[config.mk]
export PLATFORM = ihp-sg13g2
export DESIGN_NAME = multiword_add_seq
export DESIGN_NICKNAME = d
export VERILOG_FILES = /design/src/rtl/multiword_add_seq.sv
export SDC_FILE = /design/constraint.sdc
export NUM_CORES = 1
export LEC_CHECK = 0
export BUFFER_PORTS_ARGS = -buffer_cell sg13g2_buf_2
export CORE_UTILIZATION = 45
export DETAILED_ROUTE_END_ITERATION = 6
export PLACE_DENSITY = 0.79
export SETUP_SLACK_MARGIN = 0.4
export SLEW_MARGIN = 0
export SYNTH_ARGS = -nofsm -noshare
export SYNTH_HDL_FRONTEND = slang
export SYNTH_SLANG_ARGS = --single-unit
[constraint.sdc]
create_clock -name clk -period 2.1 [get_ports clk]
set_clock_uncertainty 0.2 [all_clocks]
set_input_delay 0.42 -clock clk [delete_from_list [all_inputs] [get_ports clk]]
set_output_delay 0.42 -clock clk [all_outputs]
set_load 0.03 [all_outputs]
[src/rtl/multiword_add_seq.sv]
// -----------------------------------------------------------------------------
// multiword_add_seq
//    Sequenced multi-precision adder/subtractor for W = N*K bit operands.
//    One N-bit add slice is reused over K cycles, least-significant chunk
//    first, with the inter-chunk carry held in a register.
//
// Parameters
//    N     chunk width in bits (N >= 1)
//    K     number of chunks (K >= 1); W = N*K
//
// Ports
//    clk    in   rising-edge clock
//    reset  in   asynchronous, active-high reset
//    start  in   request, sampled only while idle
//    sub    in   0 = a+b, 1 = a-b; latched with the operands
//    a, b   in   W-bit operands, latched on an accepted start
//    busy   out  high while an operation is running or completing
//    done   out  one-cycle pulse, result valid
//    s      out  W-bit sum/difference, held until the next accepted start
//    cout   out  final carry out (subtract: 1 = no borrow, a >= b unsigned)
//    ovf    out  signed two's-complement overflow of the full W-bit operation
// -----------------------------------------------------------------------------
module multiword_add_seq #(
   parameter int N = 4,
   parameter int K = 4
) (
   input  logic             clk,
   input  logic             reset,
   input  logic             start,
   input  logic             sub,
   input  logic [N*K-1:0]   a,
   input  logic [N*K-1:0]   b,
   output logic             busy,
   output logic             done,
   output logic [N*K-1:0]   s,
   output logic             cout,
   output logic             ovf
);

   localparam int W  = N * K;
   localparam int IW = (K > 1) ? $clog2(K) : 1;

   typedef enum logic [1:0] {
      IDLE,
      RUN,
      DONE
   } state_t;

   state_t          state;
   logic [IW-1:0]   idx;
   logic            carry;
   logic [W-1:0]    a_r;
   logic [W-1:0]    b_r;

   logic [N-1:0]    a_chunk;
   logic [N-1:0]    b_chunk;
   logic [N-1:0]    r;
   logic            c;
   logic            msb_cin;
   logic            last;
   logic [W-1:0]    s_next;

   // Chunk selection and the shared N+1 bit add slice.
   always_comb begin
      a_chunk = '0;
      b_chunk = '0;
      for (int unsigned i = 0; i < K; i++) begin
         if (idx == IW'(i)) begin
            a_chunk = a_r[i*N +: N];
            b_chunk = b_r[i*N +: N];
         end
      end

      {c, r} = {1'b0, a_chunk} + {1'b0, b_chunk} + {{N{1'b0}}, carry};

      // Carry into the top bit of the chunk recovered from its sum bit;
      // this also covers N = 1, where it is simply the incoming carry.
      msb_cin = a_chunk[N-1] ^ b_chunk[N-1] ^ r[N-1];

      last = (idx == IW'(K - 1));

      s_next = s;
      for (int unsigned i = 0; i < K; i++) begin
         if (idx == IW'(i)) begin
            s_next[i*N +: N] = r;
         end
      end
   end

   always_ff @(posedge clk or posedge reset) begin
      if (reset) begin
         state <= IDLE;
         idx   <= '0;
         carry <= 1'b0;
         a_r   <= '0;
         b_r   <= '0;
         s     <= '0;
         cout  <= 1'b0;
         ovf   <= 1'b0;
         done  <= 1'b0;
         busy  <= 1'b0;
      end else begin
         case (state)
            IDLE: begin
               done <= 1'b0;
               if (start) begin
                  // Subtraction is A + ~B + 1: invert B now, seed carry with 1.
                  a_r   <= a;
                  b_r   <= sub ? ~b : b;
                  carry <= sub;
                  idx   <= '0;
                  s     <= '0;
                  cout  <= 1'b0;
                  ovf   <= 1'b0;
                  busy  <= 1'b1;
                  state <= RUN;
               end
            end

            RUN: begin
               s     <= s_next;
               carry <= c;
               if (last) begin
                  // Index returns to 0 so it never exceeds K-1.
                  idx   <= '0;
                  cout  <= c;
                  ovf   <= msb_cin ^ c;
                  done  <= 1'b1;
                  state <= DONE;
               end else begin
                  idx   <= idx + IW'(1);
               end
            end

            DONE: begin
               done  <= 1'b0;
               busy  <= 1'b0;
               state <= IDLE;
            end

            default: begin
               done  <= 1'b0;
               busy  <= 1'b0;
               state <= IDLE;
            end
         endcase
      end
   end

endmodule

==> impl_metrics.toml, run 1 <==
[run_status]
outcome = "finished, violations left"
failed_checks = "fanout limit"

[grt]
metal3_usage_pct = 10.92
antenna_found_initial = 0
grt_pass1_wl_mm = 14.06
overflow = 0
grt_max_degree = 17
grtUsagemetal2_pct = 15.02
grt_pass1_vias = 2250
grtUsagemetal4_pct = 0
grt.busiest_layer = "Metal2"
grtUsageTotal_pct = 6.381

[critical_path]
cp.depth = 8
worst-path-buf-inv = 2
r2r_start = "idx[0]"
start_kind = "flop"
reg2reg_slack_ns = 0.45
endpoint_kind = "flop"
path_class = "reg -> reg"
r2r-end = "s[11]"
cp_top_family = "multiplexers"
cp-endpoint = "s[11]"
crit_slowest_cell = "mux4_1"
ff2ff_path_depth = 8
crit_arrival_ns = 1.67
cp_cell_sequence = "buf_8 > mux4_1 > xor2_1 > buf_1 > nand3_1 > a21o_1 > nand3_1 > mux2_1"
cpPeakStageDelay_ns = 0.26
critical_path_required_ns = 2.12
crit_path_frequent_cell = "nand3_1"
crit_start = "idx[0]"
crit_fanout = 6

[layout]
drive_above_1_share_pct = 25.07
fin_util_pct = 57.16
num-fill-cells = 562
fin_nets = 382
areaGrowthSynthToFinish_pct = 20.68
final_area_um2 = 6216
register_area_um2 = 2796
diodes = 0
multi_input_area_um2 = 2152

[routing]
vias = 2081
drtPass1Iterations = 4
drt-total-wl_mm = 8.882
drc = 0
wl_per_cell_um = 25.30
drt_iter0_markers = 89
routed_via_density = 5.929
antenna_left = 0

[timing]
period_minus_slack_ns = 1.650
slew_violations = 0
setup_tns_ns = 0
slew-limit-headroom_pct = 87.73
finalSetupViolations = 0
post-route-period-util_pct = 78.56
hold_violations = 0
fin_ws_ns = 0.4503
tightest_slew_ns = 0.3076
max_freq_mhz = 606.2
drv_fanout = 1
rsz0062_at_grt = "true"

[clock_network]
cts-hold-fix-buffers = 0
ctsHtreeMaxLevel = 4
clk_latency_ns = 0.34
clock_sinks = 57
cts-root-buf = "buf_4"
cts_tree = "done"
clk_pin_slew_ns = 0.03
clk_path_buf_depth = 2
numCtsBuffers = 17

[floorplan]
core_area_um2 = 10880
die_y_um = 142.0
taps = 0
start_util_pct = 47.36
die_x_um = 142.0
die_area_um2 = 20160
fp-row-count = 27
ios = 56

[placement]
placed_area_um2 = 5654
hpwl_mm = 6.911
place_congestion = 0.5073
portBuffers = 55
post-place-ws_ns = 0.2507

[min_path]
hp-class = "in -> reg"

[synthesis]
yosys-top-cells-area = "dfrbpq_1 (54%), mux2_1 (9.9%), mux4_1 (5.9%)"
yosys_register_bits = 57
yosysWarningCount = 1
syn_avg_cell_area_um2 = 20.52
yosys.area.top_type = "dfrbpq_1"
synth.distinct_cells = 28
synth_top_area_share_pct = 54.21
netlist_area_um2 = 5151
synth_cells = 251
syn-num-nets = 287
yosysSeqAreaShare_pct = 54.21

[run]
maxCapViolCount = 0
layer usage:
metal / vias to the layer above / wire length (µm) / part of all wire, %
Metal1: 1110 / - / -
Metal2: 942 / 4558 / 51
Metal3: 29 / 4204 / 47
Metal4: 0 / 119 / 1.3
Metal5: - / 0 / 0
cell usage after synthesis:
| master | instances |
|---|---|
| nor2b_1 | 1 |
| buf_4 | 2 |
| a21o_1 | 4 |
| buf_2 | 2 |
| buf_8 | 1 |
| and2_1 | 5 |
| a22oi_1 | 2 |
| nand2b_1 | 7 |
| nand2_1 | 13 |
| nand3_1 | 5 |
| nor3_1 | 2 |
| mux4_1 | 8 |
| mux2_1 | 28 |
| nand3b_1 | 2 |
| a21oi_1 | 24 |
| buf_1 | 8 |
| xor2_1 | 3 |
| buf_16 | 1 |
| inv_2 | 1 |
| a221oi_1 | 2 |
| or2_2 | 2 |
| or2_1 | 2 |
| xnor2_1 | 19 |
| o21ai_1 | 13 |
| and3_1 | 2 |
| inv_1 | 7 |
| dfrbpq_1 | 57 |
| nor2_1 | 28 |
cell type report:
type | count | area share (%)
flip-flops and latches | 57 | 44.98
clock inverters | 7 | 0.6130
repair buffers | 90 | 12.73
multi-input cells | 172 | 34.62
inverters | 8 | 0.7589
clock buffers | 17 | 6.305
registers in the layout (all words and copies together), names as in the netlist:
| signal | count |
|---|---|
| s | 16 |
| cout | 1 |
| a_r | 16 |
| idx | 2 |
| ovf | 1 |
| busy | 1 |
| carry | 1 |
| b_r | 16 |
| done | 1 |
| state | 2 |
what timing repair did:
| item | 4_1_cts | 5_1_grt |
|---|---|---|
| pin swaps | 1 | 5 |
| setup endpoints to repair | 14 | 15 |
| gates resized for setup | 5 | 4 |
| setup buffers | 4 | 7 |
worst register-to-register path, stage delays in order, from the launching register on:
cell and delay (ns):
dfrbpq_2 0.21, buf_8 0.08, mux4_1 0.26, xor2_1 0.24
buf_1 0.15, nand3_1 0.09, a21o_1 0.14, nand3_1 0.06
mux2_1 0.10
cell usage in the layout (no fill, tap or decap), types with 4 or more instances in the layout:
cell type | synthesis | final
buf_2 | 2 | 59
dfrbpq_1 | 57 | 55
nor2_1 | 28 | 28
mux2_1 | 28 | 28
buf_1 | 8 | 28
a21oi_1 | 24 | 23
xnor2_1 | 19 | 19
buf_8 | 1 | 17
inv_1 | 7 | 13
o21ai_1 | 13 | 13
nand2_1 | 13 | 11
mux4_1 | 8 | 8
nand2b_1 | 7 | 7
nand3_1 | 5 | 5
and2_1 | 5 | 5
a21o_1 | 4 | 4
per-stage QoR:
stage	hold WS (ns)	cells
finish	0.07587	351
global route	0.05205	351
CTS	0.06418	344
detailed placement	0.08054	316
global placement	0.07460	316
floorplan	0.08102	251
logic make-up (layout without fill, tap and decap cells):
kind of cell / after synthesis / count (layout) / share of synthesized area (%)
simple gates: 69 / 69 / 11.06
flops: 57 / 57 / 54.21
compound gates: 45 / 45 / 8.488
mux: 36 / 36 / 15.78
xor+xnor: 22 / 22 / 6.199
buf+inv: 22 / 122 / 4.262
worst min-delay path by stage:
stage                start     end  depth (start not counted)
floorplan           b_r[4]  b_r[4]                          2
global placement     s[15]   s[15]                          2
detailed placement   s[14]   s[14]                          2
CTS                   a[7]  a_r[7]                          2
global route          a[5]  a_r[5]                          2
finish                a[7]  a_r[7]                          2
Power of run 1 is left out: the tool's default activity adds up to more than one toggle a clock period on the data nets, which glitch-free logic cannot reach.
==> run 2: changes to the inputs <==
--- a/config.mk
+++ b/config.mk
@@ -8,7 +8,7 @@
 export BUFFER_PORTS_ARGS = -buffer_cell sg13g2_buf_2
 export CORE_UTILIZATION = 45
 export DETAILED_ROUTE_END_ITERATION = 6
-export PLACE_DENSITY = 0.79
+export PLACE_DENSITY = 0.81
 export SETUP_SLACK_MARGIN = 0.4
 export SLEW_MARGIN = 0
 export SYNTH_ARGS = -nofsm -noshare
==> constraint.sdc (replaced) <==
create_clock -name clk -period 1.4 [get_ports clk]
set_clock_uncertainty 0.2 [all_clocks]
set_input_delay 0.28 -clock clk [delete_from_list [all_inputs] [get_ports clk]]
set_output_delay 0.28 -clock clk [all_outputs]
set_load 0.03 [all_outputs]
==> impl_metrics.toml, run 2 (same netlist as run 1, synthesis figures left out) <==
[floorplan]
fp-row-count = 27
start_util_pct = 47.36
die_x_um = 142.0
ios = 56
taps = 0
die_y_um = 142.0
core_area_um2 = 10880
die_area_um2 = 20160

[timing]
hold_violations = 0
hold_slack_ns = 0.06363
max_freq_mhz = 605.2
tightest_slew_ns = 0.2657
post-route-period-util_pct = 118.0
drv_fanout = 1
slew_violations = 0
slew-limit-headroom_pct = 89.40
fin_ws_ns = -0.2522
finalSetupViolations = 19
period_minus_slack_ns = 1.652
rsz0062_at_grt = "true"

[critical_path]
path_class = "reg -> reg"
crit_arrival_ns = 1.67
endpoint_kind = "flop"
reg2reg_slack_ns = -0.25
critical_path_required_ns = 1.42
crit_fanout = 8
start_kind = "flop"

[pwr]
p_leak_nw = 264.5
power.density_nw_per_um2 = 1224
total_power_mw = 9.717
irDropWorstVdd_v = 0.01295

[run_status]
failed_checks = "fanout limit, setup timing"
outcome = "finished, violations left"

[min_path]
hp-class = "in -> reg"

[routing]
wl_metal2_mm = 6.252
metal4_length_um = 69
drc = 0
routed_via_density = 5.378
drtPass1Iterations = 4
wl_per_cell_um = 23.48
metal3_wirelength_mm = 4.549
drt_iter0_markers = 134
drt-total-wl_mm = 10.87
antenna_left = 0
vias = 2490

[run]
maxCapViolCount = 0

[placement]
hpwl_mm = 7.266
placed_area_um2 = 6151
dpl.cell_count = 363
place_congestion = 0.5071
portBuffers = 55

[layout]
fin_util_pct = 73.02
final_cell_mix = "buf_1 (84), buf_2 (52), buf_8 (43)"
reg_top3 = "a_r (16), b_r (16), s (16)"
diodes = 0
num-fill-cells = 471
fin_nets = 486
final_common_cell = "buf_1"
drive_above_1_share_pct = 32.83
instances_no_fill = 463
areaGrowthSynthToFinish_pct = 54.17
final_area_um2 = 7942

[grt]
antenna_found_initial = 0
grt_max_degree = 17
grt_pass1_vias = 2595
overflow = 0
grt_pass1_wl_mm = 16.92
grtUsageTotal_pct = 7.703

[clock_network]
clk_path_buf_depth = 2
numCtsBuffers = 17
ctsHtreeMaxLevel = 4
clock_sinks = 57
cts_tree = "done"
clk_pin_slew_ns = 0.03
clk_latency_ns = 0.34
cts-root-buf = "buf_4"
==> run 2: routing by layer <==
layer	vias to the layer above	part of all wire (%)	GRT usage, %
Metal5	-	0	0
Metal4	0	0.63	0
Metal3	16	42	11.49
Metal2	1140	58	20.33
Metal1	1334	-	-
==> run 2: final cells by class <==
type / count / area [µm²] / share of cell area (%)
timing repair buffer: 194 / 2319 / 29.20
inverter: 8 / 52.62 / 0.6626
multi-input combinational: 172 / 2248 / 28.31
sequential: 57 / 2834 / 35.69
clock inverter: 7 / 38.10 / 0.4798
clock buffer: 25 / 450.0 / 5.666
==> run 2: worst max-delay path, cell delays in order, from the launching register on <==
cell and delay [ns]:
dfrbpq_2 0.28, mux4_1 0.29, xor2_1 0.25, buf_1 0.14, nand3_1 0.08, a21o_1 0.13, nand3_1 0.07, mux2_1 0.10
==> run 2: repair_timing <==
item                                   4_1_cts  5_1_grt
hold buffers                                34        0
setup endpoints to repair                   76       76
resized for setup                           77       14
gates cloned                                 0        0
setup buffers                               27        7
pin swaps                                   18        7
endpoints found under the hold margin       33        0
==> run 2: through the flow <==
stage               TNS (ns)  worst slack, ns
floorplan            -0.4950          -0.1286
global placement      -2.246          -0.1964
detailed placement    -2.879          -0.2389
CTS                   -3.043          -0.2446
global route          -5.236          -0.3482
finish                -3.615          -0.2522
==> run 2: where the power goes <==
| part | internal, mW | switching, mW |
|---|---|---|
| clock network | 0.939 | 0.516 |
| registers | 3.34 | 0.353 |
| logic | 2.55 | 2.02 |
==> run 2: worst paths after layout <==
| check | from | end | depth (start not counted) |
|---|---|---|---|
| max | idx[0] | s[7] | 7 |
| min in group asynchronous | reset | s[4] | 3 |
| min reg2reg | a_r[5] | a_r[5] | 1 |
| max reg2reg | idx[0] | s[7] | 7 |
| min | start | state[0] | 3 |
| max in group asynchronous | reset | s[1] | 3 |
Note: power is estimated with default switching activity, not from simulation.
==> run 3: changes to the inputs <==
--- a/config.mk
+++ b/config.mk
@@ -6,6 +6,7 @@
 export NUM_CORES = 1
 export LEC_CHECK = 0
 export BUFFER_PORTS_ARGS = -buffer_cell sg13g2_buf_2
+export CORE_ASPECT_RATIO = 0.5
 export CORE_UTILIZATION = 45
 export DETAILED_ROUTE_END_ITERATION = 6
 export PLACE_DENSITY = 0.81
==> impl_metrics.toml, run 3 (same netlist as run 1, synthesis figures left out) <==
[min_path]
worstHoldPathCells = 3
min_to = "b_r[15]"
hp-class = "in -> reg"
hold_start = "b[15]"

[layout]
multi_input_area_um2 = 2348
num-fill-cells = 334
fin_nets = 509
register_area_um2 = 2836
final_area_um2 = 8816
fin_util_pct = 81.44
final_common_cell = "buf_1"
reg_top3 = "a_r (16), b_r (16), s (16)"
areaGrowthSynthToFinish_pct = 71.15
drive_above_1_share_pct = 40.17
final_cell_mix = "buf_1 (99), buf_2 (53), buf_8 (35)"
diodes = 0

[timing]
drv_fanout = 1
finalSetupViolations = 20
period_minus_slack_ns = 1.835
slew-limit-headroom_pct = 88.94
post-route-period-util_pct = 131.0
hold_slack_ns = 0.01273
rsz0062_at_grt = "true"
slew_violations = 0
tightest_slew_ns = 0.2773
max_freq_mhz = 545.1
fin_ws_ns = -0.4345
hold_violations = 0

[critical_path]
r2r-end = "s[3]"
r2r_start = "idx[0]"
crit_arrival_ns = 1.80
path_class = "reg -> reg"
start_kind = "flop"
ff2ff_path_depth = 8
endpoint_kind = "flop"
reg2reg_slack_ns = -0.43
crit_fanout = 6
critical_path_required_ns = 1.37

[clock_network]
clk_latency_ns = 0.29
cts_tree = "done"
clk_path_buf_depth = 2
clock_sinks = 57
clk_pin_slew_ns = 0.03
cts-root-buf = "buf_8"
ctsHtreeMaxLevel = 4
numCtsBuffers = 17

[routing]
drt_iter0_markers = 305
vias = 3005
drt-total-wl_mm = 16.75
drc = 0
routed_via_density = 6.287
drtPass1Iterations = 4
wl_per_cell_um = 35.04
antenna_left = 0

[grt]
grt_pass1_vias = 2930
grt_pass1_wl_mm = 21.97
grtUsageTotal_pct = 9.764
overflow = 0
antenna_found_initial = 0
grt_max_degree = 17

[placement]
portBuffers = 55
place_congestion = 0.4929
hpwl_mm = 7.813
placed_area_um2 = 6254

[run_status]
failed_checks = "fanout limit, setup timing"
outcome = "finished, violations left"

[floorplan]
die_y_um = 110.7
die_x_um = 186.3
fp-row-count = 19
taps = 0
die_area_um2 = 20620
start_util_pct = 47.59
ios = 56
core_area_um2 = 10820

[run]
maxCapViolCount = 0
## run 3: cell types whose count changed in the layout (fill, tap and decap cells not counted), moves of 11 or more
cell / delta
buf_1: +15
nor2_2: +11
dlygate4sd3_1: -16
nor2_1: -11
buf_16: +25
## run 3: through the flow
stage / worst slack (ns) / setup TNS (ns) / cells
3_5_place_dp: -0.2883 / -3.667 / 370
4_1_cts: -0.2271 / -3.374 / 453
3_3_place_gp: -0.1760 / -2.234 / 370
2_1_floorplan: -0.1286 / -0.4950 / 251
5_1_grt: -0.4467 / -7.550 / 478
6_report: -0.4345 / -6.395 / 478
## run 3: critical path, stage by stage (launching register included)
cell and delay, ns:
dfrbpq_2 0.25, mux4_1 0.31, xor2_1 0.16, buf_2 0.15, buf_1 0.10, a221oi_1 0.20
nand3_1 0.13, buf_4 0.10, mux2_1 0.11
## run 3: repair_timing
item	CTS	global route
resized for setup	116	32
setup buffers	41	25
hold endpoints to repair	18	0
endpoints found under the setup margin	76	77
hold buffers	18	0
pin swaps	15	9
## run 3: how the worst max path moves through the flow
stage                 from     to  slack (ns)  cells past startpoint
detailed placement  idx[0]   s[3]       -0.29                      6
finish              idx[0]   s[3]       -0.43                      8
CTS                 idx[0]   s[3]       -0.23                      7
floorplan           idx[0]  s[11]       -0.13                      7
global placement    idx[0]   s[3]       -0.18                      7
global route        idx[0]  s[11]       -0.45                      8
## run 3: per-layer routing
| metal | vias up | track usage, % | routed length, µm |
|---|---|---|---|
| Metal5 | - | 0 | 69 |
| Metal4 | 6 | 1.502 | 1885 |
| Metal1 | 1367 | - | - |
| Metal3 | 206 | 13.58 | 6356 |
| Metal2 | 1426 | 25.45 | 8439 |
## run 3: layout make-up
cell class,count,share of cell area (%)
clock buffer,17,8.500
clock inverter,7,0.4322
inverter,8,0.5968
multi-input combinational,172,26.63
sequential,57,32.17
timing repair buffer,217,31.67
Power of run 3 is left out for the same reason.
